--- config.mk ---
export PLATFORM = asap7
export DESIGN_NAME = p1_cc_extract
export DESIGN_NICKNAME = d
export VERILOG_FILES = /design/src/rtl/p1_cc_extract.sv
export SDC_FILE = /design/constraint.sdc
export NUM_CORES = 1
export LEC_CHECK = 0
export ABC_AREA = 1
export BUFFER_PORTS_ARGS = -buffer_cell BUFx2_ASAP7_75t_R
export CAP_MARGIN = 40
export CELL_PAD_IN_SITES_DETAIL_PLACEMENT = 1
export CELL_PAD_IN_SITES_GLOBAL_PLACEMENT = 2
export CORE_UTILIZATION = 40
export CORNER = BC
export DETAILED_ROUTE_END_ITERATION = 10
export PLACE_DENSITY_LB_ADDON = 0.1
export SYNTH_ARGS = -nofsm -noshare
export SYNTH_HDL_FRONTEND = slang
export SYNTH_SLANG_ARGS = --single-unit
export TNS_END_PERCENT = 30
--- constraint.sdc ---
# times in ps, capacitances in fF
create_clock -name clk -period 295 [get_ports clk]
set_clock_uncertainty 5 [all_clocks]
set_input_delay 29.5 -clock clk [delete_from_list [all_inputs] [get_ports clk]]
set_output_delay 29.5 -clock clk [all_outputs]
set_load 1 [all_outputs]
--- src/rtl/p1_cc_extract.sv ---
// Protocol-1 host-to-radio stream parser: finds frame sync, extracts the
// C&C word for the control block, forwards TX samples, tracks link health.
module p1_cc_extract #(
  parameter int          FRAME_BYTES = 512,
  parameter logic [7:0]  SYNC_BYTE   = 8'h7F,
  parameter int          TIMEOUT_CYC = 2500000
) (
  input  logic        clk,
  input  logic        rst_n,
  input  logic [7:0]  in_data,
  input  logic        in_valid,
  input  logic        in_sop,
  output logic [5:0]  cmd_addr,
  output logic [31:0] cmd_data,
  output logic        cmd_ptt,
  output logic        cmd_requires_resp,
  output logic        cmd_rqst,
  output logic [7:0]  smp_data,
  output logic        smp_valid,
  output logic        smp_first,
  output logic [7:0]  sync_err_cnt,
  output logic        link_lost
);

  localparam int PAY_BYTES = FRAME_BYTES - 8;
  localparam int BCW = $clog2(PAY_BYTES);
  localparam int TCW = $clog2(TIMEOUT_CYC + 1);
  localparam logic [BCW-1:0] PAY_LAST = BCW'(PAY_BYTES - 1);
  localparam logic [TCW-1:0] TMO_MAX  = TCW'(TIMEOUT_CYC);

  // ST_S0 is the sync check on the byte right after a full payload
  typedef enum logic [3:0] {
    ST_HUNT, ST_S1, ST_S2,
    ST_C0, ST_C1, ST_C2, ST_C3, ST_C4,
    ST_PAY, ST_S0
  } state_e;

  state_e state_q, state_d;

  logic [BCW-1:0] bcnt_q, bcnt_d;
  logic [7:0]     sh0_q, sh0_d;
  logic [7:0]     sh1_q, sh1_d;
  logic [7:0]     sh2_q, sh2_d;
  logic [7:0]     sh3_q, sh3_d;
  logic [5:0]     cmd_addr_q, cmd_addr_d;
  logic [31:0]    cmd_data_q, cmd_data_d;
  logic           cmd_ptt_q, cmd_ptt_d;
  logic           cmd_resp_q, cmd_resp_d;
  logic           cmd_rqst_q, cmd_rqst_d;
  logic [7:0]     smp_data_q, smp_data_d;
  logic           smp_valid_q, smp_valid_d;
  logic           smp_first_q, smp_first_d;
  logic [7:0]     err_q, err_d;
  logic [TCW-1:0] tmo_q, tmo_d;
  logic           lost_q, lost_d;

  logic match;
  logic err_inc;
  logic in_frame;
  logic want_sync;

  assign match = (in_data == SYNC_BYTE);

  assign in_frame = (state_q == ST_C0) || (state_q == ST_C1) ||
                    (state_q == ST_C2) || (state_q == ST_C3) ||
                    (state_q == ST_C4) || (state_q == ST_PAY);

  assign want_sync = (state_q == ST_S1) || (state_q == ST_S2) ||
                     (state_q == ST_S0);

  // Frame parser: next state, shadow capture, commit and sample forward
  always_comb begin
    state_d     = state_q;
    bcnt_d      = bcnt_q;
    sh0_d       = sh0_q;
    sh1_d       = sh1_q;
    sh2_d       = sh2_q;
    sh3_d       = sh3_q;
    cmd_addr_d  = cmd_addr_q;
    cmd_data_d  = cmd_data_q;
    cmd_ptt_d   = cmd_ptt_q;
    cmd_resp_d  = cmd_resp_q;
    cmd_rqst_d  = 1'b0;
    smp_data_d  = smp_data_q;
    smp_valid_d = 1'b0;
    smp_first_d = 1'b0;
    err_inc     = 1'b0;
    if (in_valid) begin
      if (in_sop) begin
        state_d = match ? ST_S1 : ST_HUNT;
        err_inc = in_frame || (want_sync && !match);
      end else begin
        unique case (state_q)
          ST_HUNT: begin
            if (match) state_d = ST_S1;
          end
          ST_S1: begin
            if (match) state_d = ST_S2;
            else begin
              state_d = ST_HUNT;
              err_inc = 1'b1;
            end
          end
          ST_S2: begin
            if (match) state_d = ST_C0;
            else begin
              state_d = ST_HUNT;
              err_inc = 1'b1;
            end
          end
          ST_C0: begin
            sh0_d   = in_data;
            state_d = ST_C1;
          end
          ST_C1: begin
            sh1_d   = in_data;
            state_d = ST_C2;
          end
          ST_C2: begin
            sh2_d   = in_data;
            state_d = ST_C3;
          end
          ST_C3: begin
            sh3_d   = in_data;
            state_d = ST_C4;
          end
          ST_C4: begin
            cmd_addr_d = sh0_q[6:1];
            cmd_ptt_d  = sh0_q[0];
            cmd_resp_d = sh0_q[7];
            cmd_data_d = {sh1_q, sh2_q, sh3_q, in_data};
            cmd_rqst_d = 1'b1;
            bcnt_d     = '0;
            state_d    = ST_PAY;
          end
          ST_PAY: begin
            smp_valid_d = 1'b1;
            smp_data_d  = in_data;
            smp_first_d = (bcnt_q == '0);
            if (bcnt_q == PAY_LAST) state_d = ST_S0;
            else bcnt_d = bcnt_q + BCW'(1);
          end
          ST_S0: begin
            if (match) state_d = ST_S1;
            else begin
              state_d = ST_HUNT;
              err_inc = 1'b1;
            end
          end
          default: state_d = ST_HUNT;
        endcase
      end
    end
  end

  // Status: saturating sync error count and link timeout
  always_comb begin
    err_d = err_q;
    if (err_inc && (err_q != 8'hFF)) err_d = err_q + 8'd1;
    tmo_d  = tmo_q;
    lost_d = lost_q;
    if (cmd_rqst_d) begin
      tmo_d  = '0;
      lost_d = 1'b0;
    end else begin
      if (tmo_q != TMO_MAX) tmo_d = tmo_q + TCW'(1);
      lost_d = lost_q || (tmo_d == TMO_MAX);
    end
  end

  // State and output registers
  always_ff @(posedge clk) begin
    if (!rst_n) begin
      state_q     <= ST_HUNT;
      bcnt_q      <= '0;
      sh0_q       <= '0;
      sh1_q       <= '0;
      sh2_q       <= '0;
      sh3_q       <= '0;
      cmd_addr_q  <= '0;
      cmd_data_q  <= '0;
      cmd_ptt_q   <= 1'b0;
      cmd_resp_q  <= 1'b0;
      cmd_rqst_q  <= 1'b0;
      smp_data_q  <= '0;
      smp_valid_q <= 1'b0;
      smp_first_q <= 1'b0;
      err_q       <= '0;
      tmo_q       <= '0;
      lost_q      <= 1'b1;
    end else begin
      state_q     <= state_d;
      bcnt_q      <= bcnt_d;
      sh0_q       <= sh0_d;
      sh1_q       <= sh1_d;
      sh2_q       <= sh2_d;
      sh3_q       <= sh3_d;
      cmd_addr_q  <= cmd_addr_d;
      cmd_data_q  <= cmd_data_d;
      cmd_ptt_q   <= cmd_ptt_d;
      cmd_resp_q  <= cmd_resp_d;
      cmd_rqst_q  <= cmd_rqst_d;
      smp_data_q  <= smp_data_d;
      smp_valid_q <= smp_valid_d;
      smp_first_q <= smp_first_d;
      err_q       <= err_d;
      tmo_q       <= tmo_d;
      lost_q      <= lost_d;
    end
  end

  assign cmd_addr          = cmd_addr_q;
  assign cmd_data          = cmd_data_q;
  assign cmd_ptt           = cmd_ptt_q;
  assign cmd_requires_resp = cmd_resp_q;
  assign cmd_rqst          = cmd_rqst_q;
  assign smp_data          = smp_data_q;
  assign smp_valid         = smp_valid_q;
  assign smp_first         = smp_first_q;
  assign sync_err_cnt      = err_q;
  assign link_lost         = lost_q;

endmodule

Word-level counts from Yosys, hierarchy flattened
Cells that the tools add are included.

word-level totals
  register bits = 127
  bits in latches = 0
  memory bits (writable) = 0
  bits in read-only memories = 0
  input port bits = 12
  output and inout bits = 60
  word-level logic and storage cells = 88
  memories kept = 0

operators by class
  add/subtract/negate cells = 3
  multipliers = 0
  divide/modulo/power cells = 0
  $lt $le $gt $ge = 0
  equal/unequal tests = 17
  shift operators = 0
  mux-type cells = 20
  bitwise gates (word level) = 4
  reductions and logical operators = 27

operators by type and width
  cell                     number
  $mux W22                 2
  $pmux W4 S10             1
  $add A22 B1 Y22 const B  1
  $eq A22 B22 Y1 const B   1
  $ne A22 B22 Y1 const B   1
  $reduce_and A3 Y1        7
  $pmux W9 S2              1
  $eq A4 B3 Y1 const B     4
  $mux W4                  3
  $mux W1                  10
  $add A9 B1 Y9 const B    1
  $eq A9 B9 Y1 const B     1
  $logic_not A9 Y1         1
  $logic_or A1 B1 Y1       9
  $mux W9                  1
  $add A8 B1 Y8 const B    1
  $eq A4 B2 Y1 const B     2
  $eq A4 B4 Y1 const B     2
  $eq A8 B7 Y1 const B     1
  $ne A8 B8 Y1 const B     1
  $reduce_or A3 Y1         2
  $eq A4 B1 Y1 const B     1
  $logic_not A4 Y1         1
  $mux W2                  2
  other kinds (10)         14

Logic depth before layout (Yosys ltp)
Gate-level depths: netlist (run 1).

  depth in word-level cells = 10
  depth in mapped cells = 12
  gate-level depth less buffers = 11

Worst setup path before layout (run 1)
Ideal clock, no wire load.

  kind = reg-to-reg
  from = register state_q[2]
  to = register sh0_q[5]
  setup time = 15.2 ps
  arrival = 184.9 ps
  path slack = 89.9 ps
  stages on the path, launching flop included = 8
  buffers on the path = 2
  path through = DFFHQNx1 AND2x2 INVx1 OR5x1 BUFx2 BUFx3 NAND2x1 OA211x2

between the ends
  cells in the longest elaborated chain, start to end = 2

ends and longest elaborated chain
  element                      line  source
  start: declaration           38    state_e state_q, state_d;
  start signal: assignment     192   state_q <= state_d;
  $eq A4 B2 Y1                 93    unique case (state_q)
  $reduce_and A3 Y1 (no line)  --
  end signal: assignment       176   sh0_q <= '0;
  end signal: assignment       194   sh0_q <= sh0_d;
  end: declaration             41    logic [7:0] sh0_q, sh0_d;

No other way between the ends.
A chain may end at the register's enable or synchronous reset.

Worst setup path in the final report (run 1)
  from = register state_q[1]
  to = register bcnt_q[3]

between the ends
  cells in the longest elaborated chain, start to end = 3
  elaborated cells between the ends (all ways) = 6

ends and longest elaborated chain
  element                                                       line  source
  $eq A4 B4 Y1 or $eq A4 B3 Y1 (tied branches)                  93
  $ne A2 B2 Y1 (no line) or $reduce_bool A2 Y1 (tied branches)  --
  $reduce_and A4 Y1 (no line)                                   --
  end signal: assignment                                        193   bcnt_q <= bcnt_d;
  end: declaration                                              40    logic [BCW-1:0] bcnt_q, bcnt_d;

Several ways; a longest one is shown, not always the timed one.

==> results of run 1 <==
[worst min-delay path by stage]
stage,from,to,slack (ps)
3_3_place_gp,sync_err_cnt[7],sync_err_cnt[7],35
2_1_floorplan,in_data[0],cmd_data[0],27
3_5_place_dp,sync_err_cnt[7],sync_err_cnt[7],36
4_1_cts,in_data[3],sh0_q[3],0.5
5_1_grt,in_data[6],sh0_q[6],0.2
6_report,in_data[6],sh0_q[6],3
[cells in the mapped netlist, types with 13 or more instances]
| cell type | n | share of area, % |
|---|---|---|
| OA211x2 | 35 | 4.6 |
| AO22x1 | 40 | 5.9 |
| NOR2x1 | 67 | 6.6 |
| BUFx2 | 19 | 1.6 |
| XOR2x2 | 13 | 2.4 |
| AOI21x1 | 20 | 2.6 |
| AND2x2 | 30 | 3.0 |
| AND3x1 | 25 | 2.5 |
| INVx1 | 133 | 6.6 |
| NAND2x1 | 70 | 6.9 |
| AO21x1 | 13 | 1.3 |
| OA21x2 | 30 | 3.5 |
| DFFHQNx1 | 127 | 42 |
[stage by stage]
stage	hold WS (ps)	util, %	power, mW	std cells	setup WS, ps
after global placement	35.18	43.71	0.7279	847	50.56
final	2.575	47.82	1.582	903	48.80
after floorplan	27.10	-	0.7187	694	89.92
after global routing	0.2006	47.82	1.616	903	36.97
after CTS	0.4865	47.76	1.591	901	48.39
after detailed placement	36.23	43.78	0.7289	848	46.37
[cells in the final DEF, fill, tap and decap left out, types with 7 or more instances in the layout]
cell      count
OA21x2       30
NAND2x2       7
INVx1       133
AO21x1       13
DFFHQNx1    127
OAI21x1       7
OA211x2      35
XOR2x2       13
BUFx2        95
AOI21x1      20
NOR2x2       10
NOR2x1       67
AND3x1       25
NAND3x1      10
AO22x1       40
NAND2x1      70
AND2x2       30
BUFx10       16
[cell type report]
cell class / instances / area (um2)
flip-flops and latches: 127 / 37.03
repair buffers: 101 / 7.567
well taps: 108 / 3.149
multi-input cells: 398 / 42.28
inverters: 138 / 6.153
fillers: 1428 / 112.6
clock inverters: 8 / 1.516
clock buffers: 23 / 5.468
[report_power, final]
group          internal (mW)  leakage [nW]  switching, mW
Sequential             0.653          20.9        0.00336
Combinational         0.0220          39.4         0.0369
Clock                  0.554          6.08          0.314
[worst reg2reg max path, stage delays in order, from the launching register on]
cell	delay, ps
DFFHQNx1	61
AND2x4	25
INVx4	6
NOR2x2	17
AND2x2	32
NOR2x2	16
NOR2x2	27
NAND2x1	20
AOI21x1	11
OA21x2	18
[repair_timing]
action | CTS | global route
hold endpoints to repair | 30 | 2
hold buffers | 22 | 2
setup buffers | 0 | 0
[cell families (layout without fill, tap and decap cells)]
logic type             after synthesis  in the layout  synth area share (%)
XOR/XNOR                            16             16                 2.900
AO/OA/AOI/OAI                      147            147                 19.08
AND/OR/NAND/NOR                    235            235                 25.81
buffers and inverters              169            270                 10.35
flip-flops                         127            127                 41.86
[registers in the layout, indices dropped and copies added (netlist names), 4 cells and up]
signal and cells:
bcnt_q 9, cmd_addr 6, cmd_data 32, sh0_q 8
sh1_q 8, sh2_q 8, sh3_q 8, smp_data 8
state_q 4, sync_err_cnt 8, tmo_q 22
[per-layer routing]
layer	track usage, %	vias to the layer above	wire length [um]
M7	0	-	0
M6	0	0	0
M5	2.472	0	47
M4	2.318	53	107
M3	15.32	195	825
M2	18.51	3186	797
M1	-	2377	-
==> results.toml, run 1 <==
[critical_path]
worst_path_largest_cell_delay_ps = 61
reg2reg_to = "bcnt_q[3]"
cpMostUsedCell = "NOR2x2"
crit_buf_inv = 1
critPathKind = "reg2reg"
worstSetupEndpoint = "bcnt_q[3]"
cp-end-kind = "flop"
critPathRequiredTime_ps = 343
slowest_stage = "DFFHQNx1"
cpLargestDelayFamily = "simple AND/OR/NAND/NOR gates"
start_kind = "flop"
startpoint = "state_q[1]"
critPathMaxFanout = 15
r2r_slack_ps = 49
r2r_start = "state_q[1]"
r2r_cells = 9
cp.depth = 9
crit_arrival_ps = 294
worstPathCellList = "AND2x4 > INVx4 > NOR2x2 > AND2x2 > NOR2x2 > NOR2x2 > NAND2x1 > AOI21x1 > OA21x2"

[floorplanning]
dieArea_um2 = 284.7
fp.dieH_um = 16.87
die_w_um = 16.87
num_rows = 54
core_um2 = 215.7
pin_count = 72
start_util_pct = 41.01

[sta]
grt_setup_unrepaired = "no"
fin_crit_ps = 246.2
maxSlewHeadroom_pct = 66.04
slew_violations = 0
hold_viol = 0
worst_pin_slew_ps = 108.7
setup_violations = 0
fin_tns_setup_ps = 0
fmax_mhz = 4062
timing.final.crit_share_pct = 83.46

[run]
maxCapViolCount = 0

[yosys]
avgSynthCellArea_um2 = 0.1275
async_flop_share_pct = 0
synth_cell_type_count = 35
yosysWarnings = 1
synthFlopType = "DFFHQNx1"
yosysSeqAreaShare_pct = 41.86
netlist_instances = 694
mappedNetlistArea_um2 = 88.47
ys_seq_elements = 127
syn_nets = 706

[grt]
grt_pass1_vias = 5877
grt_first_pass_wirelength_um = 2870
grt_start_max_net_pins = 55
grt_overflow = 0
grt_usage_pct = 7.896

[clock_tree]
clock-sinks = 127
cts-root-buf = "BUFx4"
cts_made_buffers = 17
clockBufferDepth = 2
ctsHtreeMaxLevel = 4
cts_tree = "built"
clkTransAtPathRegs_ps = 12
post_cts_resized = 0
clk_latency_ps = 62

[detailed_routing]
avgViaCountPerCell = 6.435
vias = 5811
dr.pass1.iters = 2
wl_um = 1778
drtAntennaViolNets = 0
avgRoutedWirePerCell_um = 1.969
post-route-drc-count = 0
drtIter0Drc = 94

[placed_design]
place.gp.congestion = 0.5675
post_dp_cell_area_um2 = 94.43
dpl.hpwl_um = 1276
port-buffer-count = 71

[final_layout]
synthToLayoutAreaGrowth_pct = 16.61
diodes = 0
drive_above_1_share_pct = 34.34
fin_area_um2 = 103.2
final_nets = 795

[run_status]
status = "completed"

[worst_hold_path]
hp-class = "in2reg"
hold_path_depth = 3

[power]
p_per_area_nw_per_um2 = 15340
peakVddDrop_v = 0.005120
leakage_nw = 66.34
Power figures use the tool's default switching activity.
==> inputs of run 2 (changes only) <==
--- a/config.mk
+++ b/config.mk
@@ -10,7 +10,7 @@
 export CAP_MARGIN = 40
 export CELL_PAD_IN_SITES_DETAIL_PLACEMENT = 1
 export CELL_PAD_IN_SITES_GLOBAL_PLACEMENT = 2
-export CORE_UTILIZATION = 40
+export CORE_UTILIZATION = 35
 export CORNER = BC
 export DETAILED_ROUTE_END_ITERATION = 10
 export PLACE_DENSITY_LB_ADDON = 0.1
==> constraint.sdc (replaced) <==
# times in ps, capacitances in fF
create_clock -name clk -period 220 [get_ports clk]
set_clock_uncertainty 5 [all_clocks]
set_input_delay 22 -clock clk [delete_from_list [all_inputs] [get_ports clk]]
set_output_delay 22 -clock clk [all_outputs]
set_load 1 [all_outputs]
==> results.toml, run 2 (synthesized netlist as in run 1, its figures left out) <==
[run_status]
status = "finished, violations left"
violations = "negative hold slack"

[critical_path]
worst_path_largest_cell_delay_ps = 50
worstPathCellList = "INVx2 > BUFx3 > NAND2x1 > OA21x2 > AO21x1 > AOI21x1 > BUFx3 > NOR2x1 > OA21x2"
crit_buf_inv = 3
crit_arrival_ps = 266
start_kind = "flop"
critPathRequiredTime_ps = 273
slowest_stage = "DFFHQNx1"
critPathMaxFanout = 11
cpLargestDelayFamily = "compound AO/OA/AOI/OAI gates"
cp-end-kind = "flop"
critPathKind = "reg2reg"

[detailed_routing]
dr.pass1.iters = 4
vias = 6013
wl_m4_um = 87
post-route-drc-count = 0
avgRoutedWirePerCell_um = 1.961
wl_m2_um = 844
route.m3.wl_um = 888
wl_um = 1865
avgViaCountPerCell = 6.323
drtIter0Drc = 71
drtAntennaViolNets = 0

[sta]
maxSlewHeadroom_pct = 68.73
hold_viol = 1
fin_crit_ps = 213.7
timing.final.crit_share_pct = 97.13
slew_violations = 0
timing.final.ws_setup_ps = 6.305
fin_hold_ws_ps = -0.3429
worst_pin_slew_ps = 100.1
fmax_mhz = 4680
grt_setup_unrepaired = "yes"
setup_violations = 0

[clock_tree]
clock-sinks = 127
clockBufferDepth = 2
ctsHtreeMaxLevel = 4
cts_made_buffers = 17
cts_tree = "built"
clkTransAtPathRegs_ps = 13
cts-root-buf = "BUFx4"
clk_latency_ps = 62

[power]
power_frac_seq_pct = 43.5
leakage_nw = 70.18
p_int_mw = 1.510
p_switching_uw = 507.4
netSwitchingFraction_pct = 25.15
peakVddDrop_v = 0.006232
p_per_area_nw_per_um2 = 18940
clkPwrFrac_pct = 52.0
power_frac_comb_pct = 4.5

[floorplanning]
pin_count = 72
num_rows = 58
core_um2 = 247.8
die_w_um = 17.90
fp.dieH_um = 17.90
start_util_pct = 35.71
dieArea_um2 = 320.3

[worst_hold_path]
hp-class = "in2reg"

[placed_design]
place.gp.congestion = 0.5391
place_inst = 887
dpl.hpwl_um = 1358
dpl_worst_slack_ps = 1.693
port-buffer-count = 71

[final_layout]
finalNonFillerCells = 951
final_nets = 835
largest_reg_flops = 32
synthToLayoutAreaGrowth_pct = 20.39
seqCellArea_um2 = 37.05
diodes = 0
multiInputGateArea_um2 = 42.34
layout.cells.most_common = "INVx1"
drive_above_1_share_pct = 37.84
layout_common_cells = "132 x INVx1, 126 x DFFHQNx1, 100 x BUFx2"
fillCellCount = 1566

[grt]
grt_overflow = 0
grt_first_pass_wirelength_um = 3015
grt_usage_pct = 7.330
grt_pass1_vias = 6082
grt_start_max_net_pins = 50

[run]
maxCapViolCount = 0
run 2: worst min-delay path: stages:
cell and delay [ps]:
BUFx2 10, BUFx2 15, BUFx2 16, AO22x1 14
run 2: timing repair:
| action | CTS | global route |
|---|---|---|
| endpoints found under the hold margin | 34 | 0 |
| hold buffers | 29 | 0 |
| setup endpoints to repair | 0 | 14 |
| gates resized for setup | 0 | 6 |
| setup buffers | 0 | 4 |
run 2: path summary, 6_finish.rpt:
| kind | slack (ps) | from | cells after the start | end |
|---|---|---|---|---|
| max | 6 | state_q[0] | 9 | sync_err_cnt[2] |
| min | -0.3 | in_data[1] | 4 | cmd_data[1] |
| max reg2reg | 6 | state_q[0] | 9 | sync_err_cnt[2] |
| min reg2reg | 34 | sh2_q[6] | 2 | cmd_data[22] |
run 2: per-stage QoR:
step | TNS, ps | utilization (%) | cell area (um2) | total power [mW] | hold WS, ps
after floorplan | 0 | - | 88.47 | 0.9637 | 19.60
after global placement | 0 | 39.33 | 97.44 | 0.9841 | 35.34
after detailed placement | 0 | 39.33 | 97.44 | 0.9848 | 35.78
after CTS | 0 | 42.79 | 106.0 | 2.029 | 0.03911
after global routing | -4.323 | 42.99 | 106.5 | 2.064 | 0.2068
final | 0 | 42.99 | 106.5 | 2.018 | -0.3429
run 2: area by class of cell:
type,instances,area share [%]
sequential,127,34.78
timing repair buffer,141,10.43
tap,116,3.176
multi-input combinational,398,39.75
clock buffer,19,3.984
clock inverter,12,2.081
inverter,138,5.791
run 2: power by group through the flow:
stage | registers (mW) | clock network, mW | logic [mW]
after floorplan | 0.906 | 0 | 0.0579
after global placement | 0.906 | 0 | 0.0776
after detailed placement | 0.907 | 0 | 0.0783
after CTS | 0.879 | 1.06 | 0.0882
after global routing | 0.877 | 1.09 | 0.0962
final | 0.878 | 1.05 | 0.0907
run 2: layer usage:
layer	track usage, %	vias to the layer above	part of all wire [%]
M4	1.936	51	4.7
M1	-	2457	-
M5	1.837	0	2.4
M6	0	0	0
M7	0	-	0
M3	14.43	197	48
M2	17.56	3308	45
==> inputs of run 3 (changes only) <==
--- a/config.mk
+++ b/config.mk
@@ -10,10 +10,11 @@
 export CAP_MARGIN = 40
 export CELL_PAD_IN_SITES_DETAIL_PLACEMENT = 1
 export CELL_PAD_IN_SITES_GLOBAL_PLACEMENT = 2
-export CORE_UTILIZATION = 35
+export CORE_UTILIZATION = 40
 export CORNER = BC
 export DETAILED_ROUTE_END_ITERATION = 10
 export PLACE_DENSITY_LB_ADDON = 0.1
+export SKIP_LAST_GASP = 1
 export SYNTH_ARGS = -nofsm -noshare
 export SYNTH_HDL_FRONTEND = slang
 export SYNTH_SLANG_ARGS = --single-unit
==> constraint.sdc (replaced) <==
# times in ps, capacitances in fF
create_clock -name clk -period 260 [get_ports clk]
set_clock_uncertainty 5 [all_clocks]
set_input_delay 26 -clock clk [delete_from_list [all_inputs] [get_ports clk]]
set_output_delay 26 -clock clk [all_outputs]
set_load 1 [all_outputs]
==> results.toml, run 3 (synthesized netlist as in run 1, its figures left out) <==
[worst_hold_path]
min_from = "in_data[5]"
hp-class = "in2reg"

[power]
leakage_nw = 67.22
p_int_mw = 1.463
power_frac_comb_pct = 3.8
p_per_area_nw_per_um2 = 17860
power_frac_seq_pct = 40.3
peakVddDrop_v = 0.005862
p_switching_uw = 384.0
netSwitchingFraction_pct = 20.78
clkPwrFrac_pct = 55.9

[clock_tree]
clockBufferDepth = 2
cts_setup_buffers = 0
clkTransAtPathRegs_ps = 12
post_cts_resized = 0
ctsHtreeMaxLevel = 4
cts-root-buf = "BUFx4"
cts_made_buffers = 17
clock-sinks = 127
cts_tree = "built"
clk_latency_ps = 66

[grt]
grt_start_max_net_pins = 42
grt_pass1_vias = 5939
grt_overflow = 0
grt_usage_pct = 8.066
grt_first_pass_wirelength_um = 2936

[critical_path]
crit_arrival_ps = 279
start_kind = "flop"
slowest_stage = "DFFHQNx1"
r2r_start = "state_q[3]"
startpoint = "state_q[3]"
critPathMaxFanout = 15
worstPathCellList = "INVx1 > NAND2x2 > NOR2x2 > AND2x2 > NOR2x2 > NOR2x2 > NAND2x1 > AND3x1"
critPathRequiredTime_ps = 306
critPathKind = "reg2reg"
cp-end-kind = "flop"
cpMostUsedCell = "NOR2x2"
worst_path_largest_cell_delay_ps = 39

[sta]
slew_violations = 0
hold_viol = 0
fmax_mhz = 4283
grt_setup_unrepaired = "no"
timing.final.crit_share_pct = 89.79
fin_tns_setup_ps = 0
fin_crit_ps = 233.5
maxSlewHeadroom_pct = 66.67
worst_pin_slew_ps = 106.7
setup_violations = 0

[floorplanning]
num_rows = 54
fp.dieH_um = 16.87
pin_count = 72
dieArea_um2 = 284.7
start_util_pct = 41.01
die_w_um = 16.87
core_um2 = 215.7

[final_layout]
fin_area_um2 = 103.5
largest_reg_flops = 32
finish.utilization_pct = 47.96
diodes = 0
final_nets = 803
layout_common_cells = "133 x INVx1, 127 x DFFHQNx1, 99 x BUFx2"
drive_above_1_share_pct = 34.99
layout.cells.most_common = "INVx1"
finalNonFillerCells = 911
synthToLayoutAreaGrowth_pct = 16.94

[detailed_routing]
vias = 5823
avgViaCountPerCell = 6.392
drtAntennaViolNets = 0
wl_um = 1817
dr.pass1.iters = 4
avgRoutedWirePerCell_um = 1.995
drtIter0Drc = 85
post-route-drc-count = 0

[placed_design]
place.gp.congestion = 0.5408
place_inst = 852
port-buffer-count = 71
post_dp_cell_area_um2 = 94.73
dpl.hpwl_um = 1282

[run]
maxCapViolCount = 0

[run_status]
status = "completed"
[run 3: stage by stage]
stage                     setup WS, ps  total power, mW  hold slack (ps)
after CTS                        26.91            1.856           0.9907
final                            26.54            1.848            1.246
after detailed placement         23.97           0.8291            36.13
after global routing             14.77            1.886           0.3338
after floorplan                  54.92           0.8154            23.60
after global placement           28.26           0.8277            35.84
[run 3: what timing repair did]
item | CTS | global route
hold buffers | 22 | 6
endpoints found under the setup margin | 0 | 0
hold endpoints to repair | 38 | 8
[run 3: worst max-delay path, delay by kind of cell, from the launching register on]
kind	cells	cell delay [ps]
DFF	1	39
buffers and inverters	1	19
and+or+nand+nor	7	154
[run 3: cell type report]
cell class,count,area [um2]
Sequential cell,127,37.03
Inverter,138,6.153
Clock buffer,25,6.138
Timing Repair Buffer,109,8.150
Tap cell,108,3.149
Fill cell,1426,112.3
Clock inverter,6,0.5540
Multi-Input combinational cell,398,42.28
[run 3: metal layers]
metal,track usage (%),vias to the layer above,wire length (um)
M1,-,2393,-
M6,0,0,0
M5,1.943,0,38
M7,0,-,0
M2,18.54,3205,801
M4,2.843,43,104
M3,16.02,182,872
[run 3: path summary, 6_finish.rpt]
path         cells after the start  slack, ps      endpoint
max                              8         27     bcnt_q[2]
max reg2reg                      8         27     bcnt_q[2]
min reg2reg                      2         31  cmd_data[31]
min                              4          1   cmd_data[5]
[run 3: power groups by stage]
stage	clock, mW	combinational (mW)	sequential (mW)
2_1_floorplan	0	0.0490	0.766
3_3_place_gp	0	0.0606	0.767
6_report	1.03	0.0707	0.744
5_1_grt	1.07	0.0746	0.743
4_1_cts	1.04	0.0694	0.744
3_5_place_dp	0	0.0619	0.767
